## config.mk

```make
export PLATFORM = ihp-sg13g2
export DESIGN_NAME = strength_fmt_decoder_flat
export DESIGN_NICKNAME = d
export VERILOG_FILES = /design/src/rtl/strength_fmt_pkg.sv /design/src/rtl/strength_fmt_decoder_if.sv /design/src/rtl/strength_mnemonic_lut.sv /design/src/rtl/strength_fmt_decoder.sv /design/src/flat_wrapper.sv
export SDC_FILE = /design/constraint.sdc
export NUM_CORES = 1
export LEC_CHECK = 0
export ABC_AREA = 1
export BUFFER_PORTS_ARGS = -buffer_cell sg13g2_buf_1
export CAP_MARGIN = 10
export CORE_MARGIN = 24
export CORE_UTILIZATION = 40
export CTS_CLUSTER_DIAMETER = 200
export CTS_CLUSTER_SIZE = 8
export DETAILED_ROUTE_END_ITERATION = 10
export PLACE_DENSITY = 0.63
export SLEW_MARGIN = 20
export SYNTH_ARGS = -nofsm -noshare
export SYNTH_HDL_FRONTEND = slang
export SYNTH_SLANG_ARGS = --single-unit
export TNS_END_PERCENT = 100
```

## constraint.sdc

```tcl
create_clock -name clk -period 1.45 [get_ports clk]
set_clock_uncertainty 0.15 [all_clocks]
set_input_delay 0.2175 -clock clk [delete_from_list [all_inputs] [get_ports clk]]
set_output_delay 0.2175 -clock clk [all_outputs]
set_load 0.03 [all_outputs]
```

## src/rtl/strength_fmt_pkg.sv

```systemverilog
// strength_fmt_pkg
// Shared types and constants for the %v strength-format decoder:
//   strength_e  - 3-bit drive strength code (Hi=0 .. Su=7)
//   value_e     - 2-bit logic value code (0, 1, X, Z)
//   dec_state_e - decoder FSM state encoding
//   CH_*        - ASCII separator, mnemonic and value character constants
// No ports (package).
package strength_fmt_pkg;

  typedef enum logic [2:0] {
    STR_HI = 3'd0,
    STR_SM = 3'd1,
    STR_ME = 3'd2,
    STR_WE = 3'd3,
    STR_LA = 3'd4,
    STR_PU = 3'd5,
    STR_ST = 3'd6,
    STR_SU = 3'd7
  } strength_e;

  typedef enum logic [1:0] {
    VAL_0 = 2'd0,
    VAL_1 = 2'd1,
    VAL_X = 2'd2,
    VAL_Z = 2'd3
  } value_e;

  typedef enum logic [1:0] {
    ST_IDLE   = 2'd0,
    ST_GOT1   = 2'd1,
    ST_GOT2   = 2'd2,
    ST_RESYNC = 2'd3
  } dec_state_e;

  // separators
  localparam logic [7:0] CH_SPACE = 8'h20;
  localparam logic [7:0] CH_TAB   = 8'h09;
  localparam logic [7:0] CH_CR    = 8'h0D;
  localparam logic [7:0] CH_LF    = 8'h0A;

  // mnemonic letters
  localparam logic [7:0] CH_S  = 8'h53;
  localparam logic [7:0] CH_U  = 8'h75;  // 'u'
  localparam logic [7:0] CH_T  = 8'h74;  // 't'
  localparam logic [7:0] CH_P  = 8'h50;
  localparam logic [7:0] CH_L  = 8'h4C;
  localparam logic [7:0] CH_A  = 8'h61;  // 'a'
  localparam logic [7:0] CH_W  = 8'h57;
  localparam logic [7:0] CH_E  = 8'h65;  // 'e'
  localparam logic [7:0] CH_M  = 8'h4D;
  localparam logic [7:0] CH_LM = 8'h6D;  // 'm'
  localparam logic [7:0] CH_H  = 8'h48;
  localparam logic [7:0] CH_I  = 8'h69;  // 'i'

  // value characters
  localparam logic [7:0] CH_0  = 8'h30;
  localparam logic [7:0] CH_1  = 8'h31;
  localparam logic [7:0] CH_X  = 8'h58;
  localparam logic [7:0] CH_Z  = 8'h5A;
  localparam logic [7:0] CH_LX = 8'h78;  // 'x'
  localparam logic [7:0] CH_LZ = 8'h7A;  // 'z'

  function automatic logic is_sep(input logic [7:0] c);
    return (c == CH_SPACE) || (c == CH_TAB) || (c == CH_CR) || (c == CH_LF);
  endfunction

  function automatic logic is_first_letter(input logic [7:0] c);
    return (c == CH_S) || (c == CH_P) || (c == CH_L) ||
           (c == CH_W) || (c == CH_M) || (c == CH_H);
  endfunction

endpackage

```

## src/rtl/strength_fmt_decoder_if.sv

```systemverilog
// strength_fmt_decoder_if
// Character-in / token-out stream bundle for the strength-format decoder.
//   in_valid, in_char[7:0], in_ready          - ASCII character stream
//   out_valid, out_ready                      - token handshake
//   out_value[1:0], out_strength[2:0], out_error - decoded token
// master: stream source and token sink; slave: the decoder.
interface strength_fmt_decoder_if;
  logic       in_valid;
  logic [7:0] in_char;
  logic       in_ready;
  logic       out_valid;
  logic       out_ready;
  logic [1:0] out_value;
  logic [2:0] out_strength;
  logic       out_error;

  modport master (
    output in_valid, in_char, out_ready,
    input  in_ready, out_valid, out_value, out_strength, out_error
  );

  modport slave (
    input  in_valid, in_char, out_ready,
    output in_ready, out_valid, out_value, out_strength, out_error
  );
endinterface

```

## src/rtl/strength_mnemonic_lut.sv

```systemverilog
// strength_mnemonic_lut
// Combinational two-letter mnemonic to strength code lookup (case-exact).
//   c0[7:0]   in  - first mnemonic letter
//   c1[7:0]   in  - second mnemonic letter
//   strength  out - strength code (STR_HI when not legal)
//   legal     out - 1 when {c0,c1} is one of Su St Pu La We Me Sm Hi
module strength_mnemonic_lut
  import strength_fmt_pkg::*;
(
  input  logic [7:0] c0,
  input  logic [7:0] c1,
  output strength_e  strength,
  output logic       legal
);

  always_comb begin
    strength = STR_HI;
    legal    = 1'b1;
    case ({c0, c1})
      {CH_S, CH_U}:  strength = STR_SU;
      {CH_S, CH_T}:  strength = STR_ST;
      {CH_P, CH_U}:  strength = STR_PU;
      {CH_L, CH_A}:  strength = STR_LA;
      {CH_W, CH_E}:  strength = STR_WE;
      {CH_M, CH_E}:  strength = STR_ME;
      {CH_S, CH_LM}: strength = STR_SM;
      {CH_H, CH_I}:  strength = STR_HI;
      default:       legal    = 1'b0;
    endcase
  end

endmodule

```

## src/rtl/strength_fmt_decoder.sv

```systemverilog
// strength_fmt_decoder
// Decodes a %v-format ASCII stream of three-character tokens
// (strength mnemonic + value char) into value/strength codes.
//   clk          in  - clock, rising edge
//   rst          in  - asynchronous active-high reset
//   bus (slave)      - in_valid/in_char/in_ready character stream,
//                      out_valid/out_ready token handshake with
//                      out_value, out_strength, out_error
// Parameter ACCEPT_LOWER: accept 'x'/'z' as 'X'/'Z'.
//
// state     | meaning
// ----------+-----------------------------------------------
// IDLE      | between tokens, separators consumed silently
// GOT1      | first mnemonic letter held
// GOT2      | full mnemonic held, waiting for value char
// RESYNC    | after an error, drop chars until a separator
module strength_fmt_decoder
  import strength_fmt_pkg::*;
#(
  parameter bit ACCEPT_LOWER = 1'b1
) (
  input logic                  clk,
  input logic                  rst,
  strength_fmt_decoder_if.slave bus
);

  dec_state_e state_q, state_d;
  logic [7:0] c0_q;
  strength_e  str_q;

  logic       out_valid_q, out_error_q;
  logic [1:0] out_value_q;
  logic [2:0] out_strength_q;
  logic       pend_err_q;

  logic [7:0] ch;
  logic       accept, slot_free;
  strength_e  lut_str;
  logic       lut_legal;
  value_e     val;
  logic       val_legal;

  logic       ld_c0, ld_str, emit, emit_err;
  value_e     emit_val;
  strength_e  emit_str;

  assign ch        = bus.in_char;
  // Only a char in GOT1/GOT2 can complete a token, so only there must we
  // stall while the output slot is occupied.
  assign bus.in_ready = !(out_valid_q && !bus.out_ready &&
                          (state_q == ST_GOT1 || state_q == ST_GOT2));
  assign accept    = bus.in_valid && bus.in_ready;
  assign slot_free = !out_valid_q || bus.out_ready;

  strength_mnemonic_lut u_lut (
    .c0       (c0_q),
    .c1       (ch),
    .strength (lut_str),
    .legal    (lut_legal)
  );

  always_comb begin
    val       = VAL_0;
    val_legal = 1'b1;
    case (ch)
      CH_0:  val = VAL_0;
      CH_1:  val = VAL_1;
      CH_X:  val = VAL_X;
      CH_Z:  val = VAL_Z;
      CH_LX: begin val = VAL_X; val_legal = ACCEPT_LOWER; end
      CH_LZ: begin val = VAL_Z; val_legal = ACCEPT_LOWER; end
      default: val_legal = 1'b0;
    endcase
  end

  always_ff @(posedge clk or posedge rst) begin
    if (rst) state_q <= ST_IDLE;
    else     state_q <= state_d;
  end

  always_comb begin
    state_d  = state_q;
    ld_c0    = 1'b0;
    ld_str   = 1'b0;
    emit     = 1'b0;
    emit_err = 1'b0;
    emit_val = VAL_0;
    emit_str = STR_HI;
    if (accept) begin
      case (state_q)
        ST_IDLE: begin
          if (is_sep(ch)) begin
            state_d = ST_IDLE;
          end else if (is_first_letter(ch)) begin
            state_d = ST_GOT1;
            ld_c0   = 1'b1;
          end else begin
            state_d  = ST_RESYNC;
            emit     = 1'b1;
            emit_err = 1'b1;
          end
        end
        ST_GOT1: begin
          // the LUT rejects separators and non-ASCII bytes as well
          if (lut_legal) begin
            state_d = ST_GOT2;
            ld_str  = 1'b1;
          end else begin
            state_d  = ST_RESYNC;
            emit     = 1'b1;
            emit_err = 1'b1;
          end
        end
        ST_GOT2: begin
          // Z belongs to Hi and Hi only takes Z
          if (val_legal && ((str_q == STR_HI) == (val == VAL_Z))) begin
            state_d  = ST_IDLE;
            emit     = 1'b1;
            emit_val = val;
            emit_str = str_q;
          end else begin
            state_d  = ST_RESYNC;
            emit     = 1'b1;
            emit_err = 1'b1;
          end
        end
        default: begin
          if (is_sep(ch)) state_d = ST_IDLE;
        end
      endcase
    end
  end

  always_ff @(posedge clk or posedge rst) begin
    if (rst) begin
      c0_q <= 8'h00;
      str_q <= STR_HI;
    end else begin
      if (ld_c0)  c0_q  <= ch;
      if (ld_str) str_q <= lut_str;
    end
  end

  // An error found in IDLE while the output is stalled cannot be refused,
  // so it is parked in pend_err_q and issued once the slot frees. Further
  // errors arriving while one is parked collapse into it.
  always_ff @(posedge clk or posedge rst) begin
    if (rst) begin
      out_valid_q    <= 1'b0;
      out_error_q    <= 1'b0;
      out_value_q    <= 2'd0;
      out_strength_q <= 3'd0;
      pend_err_q     <= 1'b0;
    end else if (slot_free) begin
      if (pend_err_q) begin
        out_valid_q    <= 1'b1;
        out_error_q    <= 1'b1;
        out_value_q    <= 2'd0;
        out_strength_q <= 3'd0;
        pend_err_q     <= emit;
      end else if (emit) begin
        out_valid_q    <= 1'b1;
        out_error_q    <= emit_err;
        out_value_q    <= emit_val;
        out_strength_q <= emit_str;
      end else begin
        out_valid_q    <= 1'b0;
      end
    end else if (emit) begin
      pend_err_q <= 1'b1;
    end
  end

  assign bus.out_valid    = out_valid_q;
  assign bus.out_error    = out_error_q;
  assign bus.out_value    = out_value_q;
  assign bus.out_strength = out_strength_q;

endmodule
```

## src/flat_wrapper.sv

```systemverilog
// flat-port wrapper written by rule: the top's interface ports become plain ports
module strength_fmt_decoder_flat import strength_fmt_pkg::*;
#(
  parameter bit ACCEPT_LOWER = 1'b1
)
  (clk, rst, bus_in_valid, bus_in_char, bus_out_ready, bus_in_ready, bus_out_valid, bus_out_value, bus_out_strength, bus_out_error);
  strength_fmt_decoder_if bus_i ();
  input logic clk;
  input logic rst;
  input wire logic [$bits(bus_i.in_valid)-1:0] bus_in_valid;
  input wire logic [$bits(bus_i.in_char)-1:0] bus_in_char;
  input wire logic [$bits(bus_i.out_ready)-1:0] bus_out_ready;
  output wire logic [$bits(bus_i.in_ready)-1:0] bus_in_ready;
  output wire logic [$bits(bus_i.out_valid)-1:0] bus_out_valid;
  output wire logic [$bits(bus_i.out_value)-1:0] bus_out_value;
  output wire logic [$bits(bus_i.out_strength)-1:0] bus_out_strength;
  output wire logic [$bits(bus_i.out_error)-1:0] bus_out_error;
  assign bus_i.in_valid = bus_in_valid;
  assign bus_i.in_char = bus_in_char;
  assign bus_i.out_ready = bus_out_ready;
  assign bus_in_ready = bus_i.in_ready;
  assign bus_out_valid = bus_i.out_valid;
  assign bus_out_value = bus_i.out_value;
  assign bus_out_strength = bus_i.out_strength;
  assign bus_out_error = bus_i.out_error;
  strength_fmt_decoder #(.ACCEPT_LOWER(ACCEPT_LOWER)) u_core (.clk(clk), .rst(rst), .bus(bus_i));
endmodule
```

## ihp-sg13g2_excerpts/config.mk

```make
# From ihp-sg13g2/config.mk (excerpt)
# The design's config.mk overrides what is set with ?=.
export DONT_USE_CELLS += \
sg13g2_lgcp_1 \
sg13g2_sighold \
sg13g2_slgcp_1 \
sg13g2_dfrbp_2
export IO_PLACER_V ?= Metal2
export IO_PLACER_H ?= Metal3
export CORE_MARGIN ?= 17.5
export PLACE_DENSITY ?= 0.65
export MIN_ROUTING_LAYER    ?= Metal2
export MAX_ROUTING_LAYER    ?= Metal5
```

## ihp-sg13g2_excerpts/tech.lef

```lef
# From ihp-sg13g2/lef/sg13g2_tech.lef (excerpt)
LAYER Metal2
  TYPE ROUTING ;
  DIRECTION VERTICAL ;
  PITCH 0.48 ;
  WIDTH 0.20 ;
END Metal2
LAYER Metal3
  TYPE ROUTING ;
  DIRECTION HORIZONTAL ;
  PITCH 0.42 ;
  WIDTH 0.20 ;
END Metal3
LAYER Metal4
  TYPE ROUTING ;
  DIRECTION VERTICAL ;
  PITCH 0.48 ;
  WIDTH 0.20 ;
END Metal4
LAYER Metal5
  TYPE ROUTING ;
  DIRECTION HORIZONTAL ;
  PITCH 0.42 ;
  WIDTH 0.20 ;
END Metal5
# From ihp-sg13g2/lef/sg13g2_stdcell.lef (excerpt)
SITE CoreSite
  CLASS CORE ;
  SIZE 0.48 BY 3.78 ;
END CoreSite
```

## ihp-sg13g2_excerpts/setRC.tcl

```tcl
# From ihp-sg13g2/setRC.tcl (excerpt)
# Resistance in kohm and capacitance in pF, per um of wire. Final timing uses extracted values instead.
set_layer_rc -layer Metal2 -resistance 2.53519E-03 -capacitance 1.69121E-04
set_layer_rc -layer Metal3 -resistance 1.54329E-03 -capacitance 1.82832E-04
set_layer_rc -layer Metal4 -resistance 6.31424E-04 -capacitance 1.66454E-04
set_layer_rc -layer Metal5 -resistance 6.84051E-04 -capacitance 8.57431E-05
set_wire_rc -signal -resistance 2.07259E-03 -capacitance 1.73072E-04
set_wire_rc -clock -resistance 2.48603E-03 -capacitance 1.44812E-04
```

## ihp-sg13g2_excerpts/cells.lib

```liberty
/* An excerpt, not the whole library; the values are those that the flow read. Cells: for some kinds
   of gate, the type with the most instances after synthesis. Some cells of the worst setup path
   after layout are included. Delay tables are given for some arcs of that path, cut to the rows and
   columns near its slews and loads. Further tables are examples, with their first few index points
   only. Everything else is left out. */
/* ihp-sg13g2/lib/sg13g2_stdcell_typ_1p20V_25C.lib */
library (sg13g2_stdcell_typ_1p20V_25C) {
  delay_model : table_lookup;
  capacitive_load_unit (1,pf);
  leakage_power_unit : "1pW";
  time_unit : "1ns";
  voltage_unit : "1V";
  nom_temperature : 25;
  nom_voltage : 1.2;
  operating_conditions (sg13g2_stdcell_typ_1p20V_25C) {
    process : 1;
    temperature : 25;
    voltage : 1.2;
  }
  lu_table_template (TIMING_DELAY_7x7ds1) {
    variable_1 : input_net_transition;
    variable_2 : total_output_net_capacitance;
  }
  power_lut_template (passive_POWER_7x1ds1) {
    variable_1 : input_transition_time;
  }
  cell (sg13g2_buf_1) {
    area : 7.2576;
    pin (X) {
      direction : "output";
      function : "A";
      timing () {
        related_pin : "A";
        timing_sense : positive_unate;
        timing_type : combinational;
        cell_fall (TIMING_DELAY_7x7ds1) {
          index_1 ("0.0186, 0.0966");
          index_2 ("0.001, 0.0234");
          values ( \
            "0.0526983, 0.107891", \
            "0.0854813, 0.142136" \
          );
        }
      }
    }
    pin (A) {
      direction : "input";
      capacitance : 0.00226339;
    }
  }
  cell (sg13g2_dfrbpq_1) {
    area : 48.9888;
    cell_leakage_power : 510.516;
    pin (Q) {
      direction : "output";
      function : "IQ";
    }
    pin (CLK) {
      direction : "input";
      capacitance : 0.00276968;
      internal_power () {
        rise_power (passive_POWER_7x1ds1) {
          index_1 ("0.0186, 0.0966, 0.174");
          values ( \
            "0.0110468, 0.0106605, 0.0106869" \
          );
        }
      }
    }
    pin (D) {
      direction : "input";
      capacitance : 0.00141962;
    }
    pin (RESET_B) {
      direction : "input";
      capacitance : 0.00508666;
    }
    ff (IQ,IQN) {
      clear : "RESET_B'";
      clocked_on : "CLK";
      next_state : "D";
    }
  }
  cell (sg13g2_dfrbpq_2) {
    area : 50.8032;
    pin (Q) {
      direction : "output";
      function : "IQ";
      timing () {
        related_pin : "CLK";
        timing_sense : non_unate;
        timing_type : rising_edge;
        cell_fall (TIMING_DELAY_7x7ds1) {
          index_1 ("0.0186, 0.0966, 0.174");
          index_2 ("0.001, 0.0468");
          values ( \
            "0.166796, 0.229169", \
            "0.204373, 0.266674", \
            "0.229688, 0.291984" \
          );
        }
      }
    }
    pin (CLK) {
      direction : "input";
      capacitance : 0.00277906;
    }
    pin (D) {
      direction : "input";
      capacitance : 0.00142328;
    }
    pin (RESET_B) {
      direction : "input";
      capacitance : 0.00513072;
    }
    ff (IQ,IQN) {
      clear : "RESET_B'";
      clocked_on : "CLK";
      next_state : "D";
    }
  }
  cell (sg13g2_nand2_1) {
    area : 7.2576;
    cell_leakage_power : 81.2456;
    pin (Y) {
      direction : "output";
      function : "!(A*B)";
    }
    pin (A) {
      direction : "input";
      capacitance : 0.00288593;
    }
    pin (B) {
      direction : "input";
      capacitance : 0.00297812;
    }
  }
  cell (sg13g2_nand3_1) {
    area : 9.072;
    pin (Y) {
      direction : "output";
      function : "!(A*B*C)";
      timing () {
        related_pin : "B";
        timing_sense : negative_unate;
        timing_type : combinational;
        cell_fall (TIMING_DELAY_7x7ds1) {
          index_1 ("0.0186, 0.0966");
          index_2 ("0.001, 0.0234, 0.039");
          values ( \
            "0.0533148, 0.188643, 0.281644", \
            "0.0793009, 0.223065, 0.316535" \
          );
        }
      }
    }
    pin (A) {
      direction : "input";
      capacitance : 0.00287977;
    }
    pin (B) {
      direction : "input";
      capacitance : 0.00300949;
    }
    pin (C) {
      direction : "input";
      capacitance : 0.00297917;
    }
  }
  cell (sg13g2_nor2_1) {
    area : 7.2576;
    cell_leakage_power : 82.9235;
    pin (Y) {
      direction : "output";
      function : "!(A+B)";
    }
    pin (A) {
      direction : "input";
      capacitance : 0.00304068;
    }
    pin (B) {
      direction : "input";
      capacitance : 0.00291906;
    }
  }
  cell (sg13g2_nor2_2) {
    area : 10.8864;
    pin (Y) {
      direction : "output";
      function : "!(A+B)";
      timing () {
        related_pin : "A";
        timing_sense : negative_unate;
        timing_type : combinational;
        cell_rise (TIMING_DELAY_7x7ds1) {
          index_1 ("0.0186, 0.0966");
          index_2 ("0.001, 0.0234");
          values ( \
            "0.0393946, 0.106203", \
            "0.0627281, 0.136898" \
          );
        }
      }
    }
    pin (A) {
      direction : "input";
      capacitance : 0.00580332;
    }
    pin (B) {
      direction : "input";
      capacitance : 0.00560432;
    }
  }
  cell (sg13g2_nor2b_2) {
    area : 12.7008;
    pin (Y) {
      direction : "output";
      function : "!(A+!B_N)";
      timing () {
        related_pin : "A";
        timing_sense : negative_unate;
        timing_type : combinational;
        cell_fall (TIMING_DELAY_7x7ds1) {
          index_1 ("0.0186, 0.0966");
          index_2 ("0.001, 0.0468, 0.078");
          values ( \
            "0.0200522, 0.0762119, 0.112291", \
            "0.0392955, 0.122412, 0.161426" \
          );
        }
      }
    }
    pin (A) {
      direction : "input";
      capacitance : 0.00567165;
    }
    pin (B_N) {
      direction : "input";
      capacitance : 0.00268047;
    }
  }
  cell (sg13g2_o21ai_1) {
    area : 9.072;
    pin (Y) {
      direction : "output";
      function : "!((A1+A2)*B1)";
      timing () {
        related_pin : "A2";
        timing_sense : negative_unate;
        timing_type : combinational;
        cell_rise (TIMING_DELAY_7x7ds1) {
          index_1 ("0.0186, 0.0966, 0.174");
          index_2 ("0.001, 0.0234");
          values ( \
            "0.0584838, 0.216364", \
            "0.0878974, 0.251992", \
            "0.108542, 0.286795" \
          );
        }
      }
    }
    pin (A1) {
      direction : "input";
      capacitance : 0.00337155;
    }
    pin (A2) {
      direction : "input";
      capacitance : 0.0033406;
    }
    pin (B1) {
      direction : "input";
      capacitance : 0.00320963;
    }
  }
}
```

The excerpt's cells in the synthesized netlist --
Cells by type:
- nand2_1 | number 40, area 290.3 µm²
- dfrbpq_1 | number 21, area 1028.8 µm²
- nor2_1 | number 17, area 123.4 µm²
- nand3_1 | number 15, area 136.1 µm²
- o21ai_1 | number 7, area 63.5 µm²
- nor2_2 | number 6, area 65.3 µm²
- nor2b_2 | number 2, area 25.4 µm²
- buf_1 | number 1, area 7.3 µm²
- types not in the excerpt (18) | number 69, area 656.7 µm²
- all cells | number 178, area 2396.7 µm²

Worst setup path after layout, arc by arc --
With extracted wires. A load is pins plus wire; the timer also models wire resistance, so a delay can differ from the table's value at that load.
Start of the path: kind flip-flop to flip-flop, clock arrival at the launching flip-flop 0.1906 ns
Arcs:
- dfrbpq_2 | arc CLK to Q, edge in and out rise to fall, input wire delay 0.0000 ns, input slew 0.0454 ns, output load 0.0118 pF, cell delay 0.1943 ns
- nor2_2 | arc A to Y, edge in and out fall to rise, input wire delay 0.0001 ns, input slew 0.0314 ns, output load 0.0082 pF, cell delay 0.0650 ns
- nand3_1 | arc B to Y, edge in and out rise to fall, input wire delay 0.0001 ns, input slew 0.0517 ns, output load 0.0174 pF, cell delay 0.1658 ns
- nor3_2 | arc B to Y, edge in and out fall to rise, input wire delay 0.0002 ns, input slew 0.1628 ns, output load 0.0181 pF, cell delay 0.1835 ns
- nand2_2 | arc A to Y, edge in and out rise to fall, input wire delay 0.0002 ns, input slew 0.1549 ns, output load 0.0108 pF, cell delay 0.0872 ns
- nand2_2 | arc A to Y, edge in and out fall to rise, input wire delay 0.0001 ns, input slew 0.0639 ns, output load 0.0063 pF, cell delay 0.0404 ns
- nor2b_2 | arc A to Y, edge in and out rise to fall, input wire delay 0.0000 ns, input slew 0.0333 ns, output load 0.0124 pF, cell delay 0.0388 ns
- buf_1 | arc A to X, edge in and out fall to fall, input wire delay 0.0001 ns, input slew 0.0365 ns, output load 0.0032 pF, cell delay 0.0656 ns
- nand2_1 | arc B to Y, edge in and out fall to rise, input wire delay 0.0000 ns, input slew 0.0207 ns, output load 0.0076 pF, cell delay 0.0460 ns
- nand3_1 | arc A to Y, edge in and out rise to fall, input wire delay 0.0001 ns, input slew 0.0426 ns, output load 0.0158 pF, cell delay 0.1442 ns
- o21ai_1 | arc A2 to Y, edge in and out fall to rise, input wire delay 0.0002 ns, input slew 0.1538 ns, output load 0.0026 pF, cell delay 0.1159 ns
At the end point: arrival time 1.3384 ns, required time 1.3575 ns, slack 0.0190 ns

==> impl_metrics.py <==
metrics = {
    "power_and_ir_drop": {
        "vdd_drop_max_uv": 4800,
        "p_per_area_mw_per_mm2": 516,
        "leakage_nw": 172,
    },
    "final_layout": {
        "insertedDiodeCount": 0,
        "area_delta_synth_final_pct": 22.6,
        "finalNonFillerCells": 246,
        "drive_gt1_frac": 0.163,
        "finalNetCount": 257,
        "fin_area_mm2": 0.00294,
    },
    "timing": {
        "period_share": 0.987,
        "period_minus_slack_ns": 1.43,
        "setup_tns_ns": 0,
        "timing.hold.ws_ns": 0.0977,
        "finalHoldViolCount": 0,
        "setup_viol": 0,
        "tightest_slew_ns": 0.222,
        "setup_ws_ns": 0.0190,
        "max_freq_mhz": 699,
        "maxSlewViolCount": 0,
        "grt_setup_unrepaired": "yes",
        "fanout_violations": 0,
        "slew_headroom": 0.911,
    },
    "critical_path": {
        "slowest_delay_ns": 0.19,
        "start_kind": "flop",
        "crit_required_ns": 1.36,
        "path_cells": "nor2_2 -> nand3_1 -> nor3_2 -> nand2_2 -> nand2_2 -> nor2b_2 -> buf_1 -> nand2_1 -> nand3_1 -> o21ai_1",
        "crit_arrival_ns": 1.34,
        "crit_buf_inv": 1,
        "crit_path_max_fanout": 4,
        "slowest_stage": "dfrbpq_2",
        "cpLargestDelayFamily": "simple AND/OR/NAND/NOR gates",
        "worst-setup-path-type": "reg -> reg",
        "end_kind": "flop",
    },
    "yosys": {
        "syn_nets": 190,
        "synth_area_mm2": 0.00240,
        "yosysTopAreaCellShare": 0.429,
        "synth_seq_cells": 21,
        "ys_seq_area_frac": 0.429,
        "synth_area_per_cell_um2": 13.5,
        "synthCells": 178,
        "yosysMostFrequentCell": "nand2_1",
        "yosys_most_used_dff": "dfrbpq_1",
        "synth_area_leaders": "dfrbpq_1 43%, nand2_1 12%, nand2_2 6.4%",
        "ys_top_cells_by_count": "40 x nand2_1, 21 x dfrbpq_1, 17 x inv_1, 17 x nor2_1, 15 x nand3_1",
        "ys_warn_count": 1,
        "synth.distinct_cells": 26,
        "yosysTopAreaCell": "dfrbpq_1",
    },
    "clocking": {
        "cts_buffers": 5,
        "cts_tree": "done",
        "insertion_delay_ns": 0.19,
        "root_buffer": "buf_4",
        "cts_max_level": 2,
        "clk_pin_slew_worst_paths_ns": 0.05,
        "clockBufferDepth": 2,
        "cts_sinks": 21,
    },
    "placement": {
        "placed_cells": 230,
        "place_area_mm2": 0.00278,
        "place_congestion": 0.505,
        "io_buffers": 19,
        "post-place-ws_ns": -0.0535,
        "dp_hpwl_um": 3760,
    },
    "grt": {
        "globalRouteOverflowTotal": 0,
        "antenna_found_initial": 0,
        "grt_pass1_vias": 1342,
        "grt_max_degree": 9,
        "grt_pass1_wl_um": 7510,
        "grt_usage": 0.0419,
    },
    "die": {
        "rows": 19,
        "ios": 20,
        "die_w_um": 125,
        "nWellTaps": 0,
        "die_area_mm2": 0.0157,
        "die_h_um": 125,
        "coreArea_mm2": 0.00555,
        "initial_core_util": 0.432,
    },
    "drt": {
        "viasPerCell": 5.40,
        "wl_per_cell_um": 18.8,
        "ant_nets": 0,
        "vias": 1328,
        "routed_wl_um": 4630,
        "drtPass1Iterations": 4,
        "drtIter0Drc": 88,
        "drc": 0,
    },
    "flow_run": {
        "drv_cap": 0,
    },
    "hold_path": {
        "hold_path.class": "in -> reg",
    },
    "outcome": {
        "status": "complete, no violations",
    },
}
## placed cells by master (no fill, tap or decap)
| cell | synthesis | layout |
|---|---|---|
| buf_1 | 1 | 59 |
| nor2b_1 | 3 | 3 |
| inv_1 | 17 | 20 |
| nand3_1 | 15 | 15 |
| dfrbpq_1 | 21 | 19 |
| nor2_2 | 6 | 7 |
| inv_2 | 3 | 3 |
| nand3b_1 | 3 | 3 |
| inv_4 | 1 | 1 |
| xnor2_1 | 1 | 1 |
| nand2_1 | 40 | 40 |
| nor2b_2 | 2 | 2 |
| nor2_1 | 17 | 16 |
| dfrbpq_2 | 0 | 2 |
| o21ai_1 | 7 | 7 |
| nand2_2 | 14 | 14 |
| nand2b_1 | 2 | 2 |
| and3_1 | 1 | 1 |
| mux2_1 | 1 | 1 |
| nand4_1 | 4 | 4 |
| a21o_1 | 1 | 1 |
| buf_2 | 0 | 2 |
| nor3_1 | 5 | 4 |
| or3_1 | 1 | 1 |
| and2_1 | 2 | 2 |
| nor3_2 | 3 | 4 |
| a21oi_1 | 4 | 4 |
| buf_4 | 0 | 5 |
| a22oi_1 | 3 | 3 |
## power breakdown
group          switching (W)  internal [W]  total (W)
combinational       0.000218      0.000136   0.000353
sequential         0.0000333      0.000866   0.000899
clock               0.000131      0.000133   0.000265
## what timing repair did
| item | CTS | global route |
|---|---|---|
| hold buffers | 0 | 0 |
| setup buffers | 0 | 8 |
| resized for setup | 0 | 4 |
| setup endpoints to repair | 0 | 10 |
## state kept, by name (all words and copies together) (netlist names)
signal,count
u_core.bus.out_value,2
u_core.bus.out_error,1
u_core.bus.out_valid,1
u_core.c0_q,8
u_core.state_q,2
u_core.bus.out_strength,3
u_core.pend_err_q,1
u_core.str_q,3
## metal layers
| metal | GRT usage | share of wire | wire [µm] | vias up |
|---|---|---|---|---|
| Metal5 | 0 | 0 | 0 | - |
| Metal4 | 0 | 0.0093 | 43 | 0 |
| Metal3 | 0.0683 | 0.46 | 2110 | 16 |
| Metal2 | 0.103 | 0.53 | 2470 | 589 |
| Metal1 | - | - | - | 723 |
## area by class of cell
type | instances | area (µm²)
fillers | 345 | 2610
multi-input cells | 135 | 1250
flip-flops and latches | 21 | 1030
repair buffers | 61 | 446
inverters | 21 | 125
clock buffers | 5 | 72.6
clock inverters | 3 | 16.3
## worst paths after layout
check / end / startpoint / slack [ns] / cells after the start
hold reg to reg: u_core.bus.out_value[0] / u_core.bus.out_value[0] / 0.13 / 2
setup reg to reg: u_core.str_q[1] / u_core.c0_q[5] / 0.02 / 10
min in group asynchronous: u_core.bus.out_value[1] / rst / 0.23 / 2
max in group asynchronous: u_core.c0_q[6] / rst / 0.64 / 3
hold / removal: u_core.state_q[0] / bus_in_valid / 0.1 / 3
setup / recovery: u_core.str_q[1] / u_core.c0_q[5] / 0.02 / 10
## worst min-delay path: stages
cell	delay, ns
buf_1	0.07
nand2_2	0.05
a22oi_1	0.06
## stage by stage
step | utilization | total power [W]
2_1_floorplan | - | 0.00113
3_5_place_dp | 0.500 | 0.00125
5_1_grt | 0.530 | 0.00159
3_3_place_gp | 0.500 | 0.00123
4_1_cts | 0.517 | 0.00151
6_report | 0.530 | 0.00152
## cell families (layout without fill, tap and decap cells)
logic type / Yosys count / after routing / synth area share
AO/OA/AOI/OAI: 15 / 15 / 0.0605
XOR/XNOR: 1 / 1 / 0.00606
buffers and inverters: 22 / 90 / 0.0553
flip-flops: 21 / 21 / 0.429
multiplexers: 1 / 1 / 0.00757
AND/OR/NAND/NOR: 118 / 118 / 0.441
No activity file was read; power rests on OpenSTA's default activity.
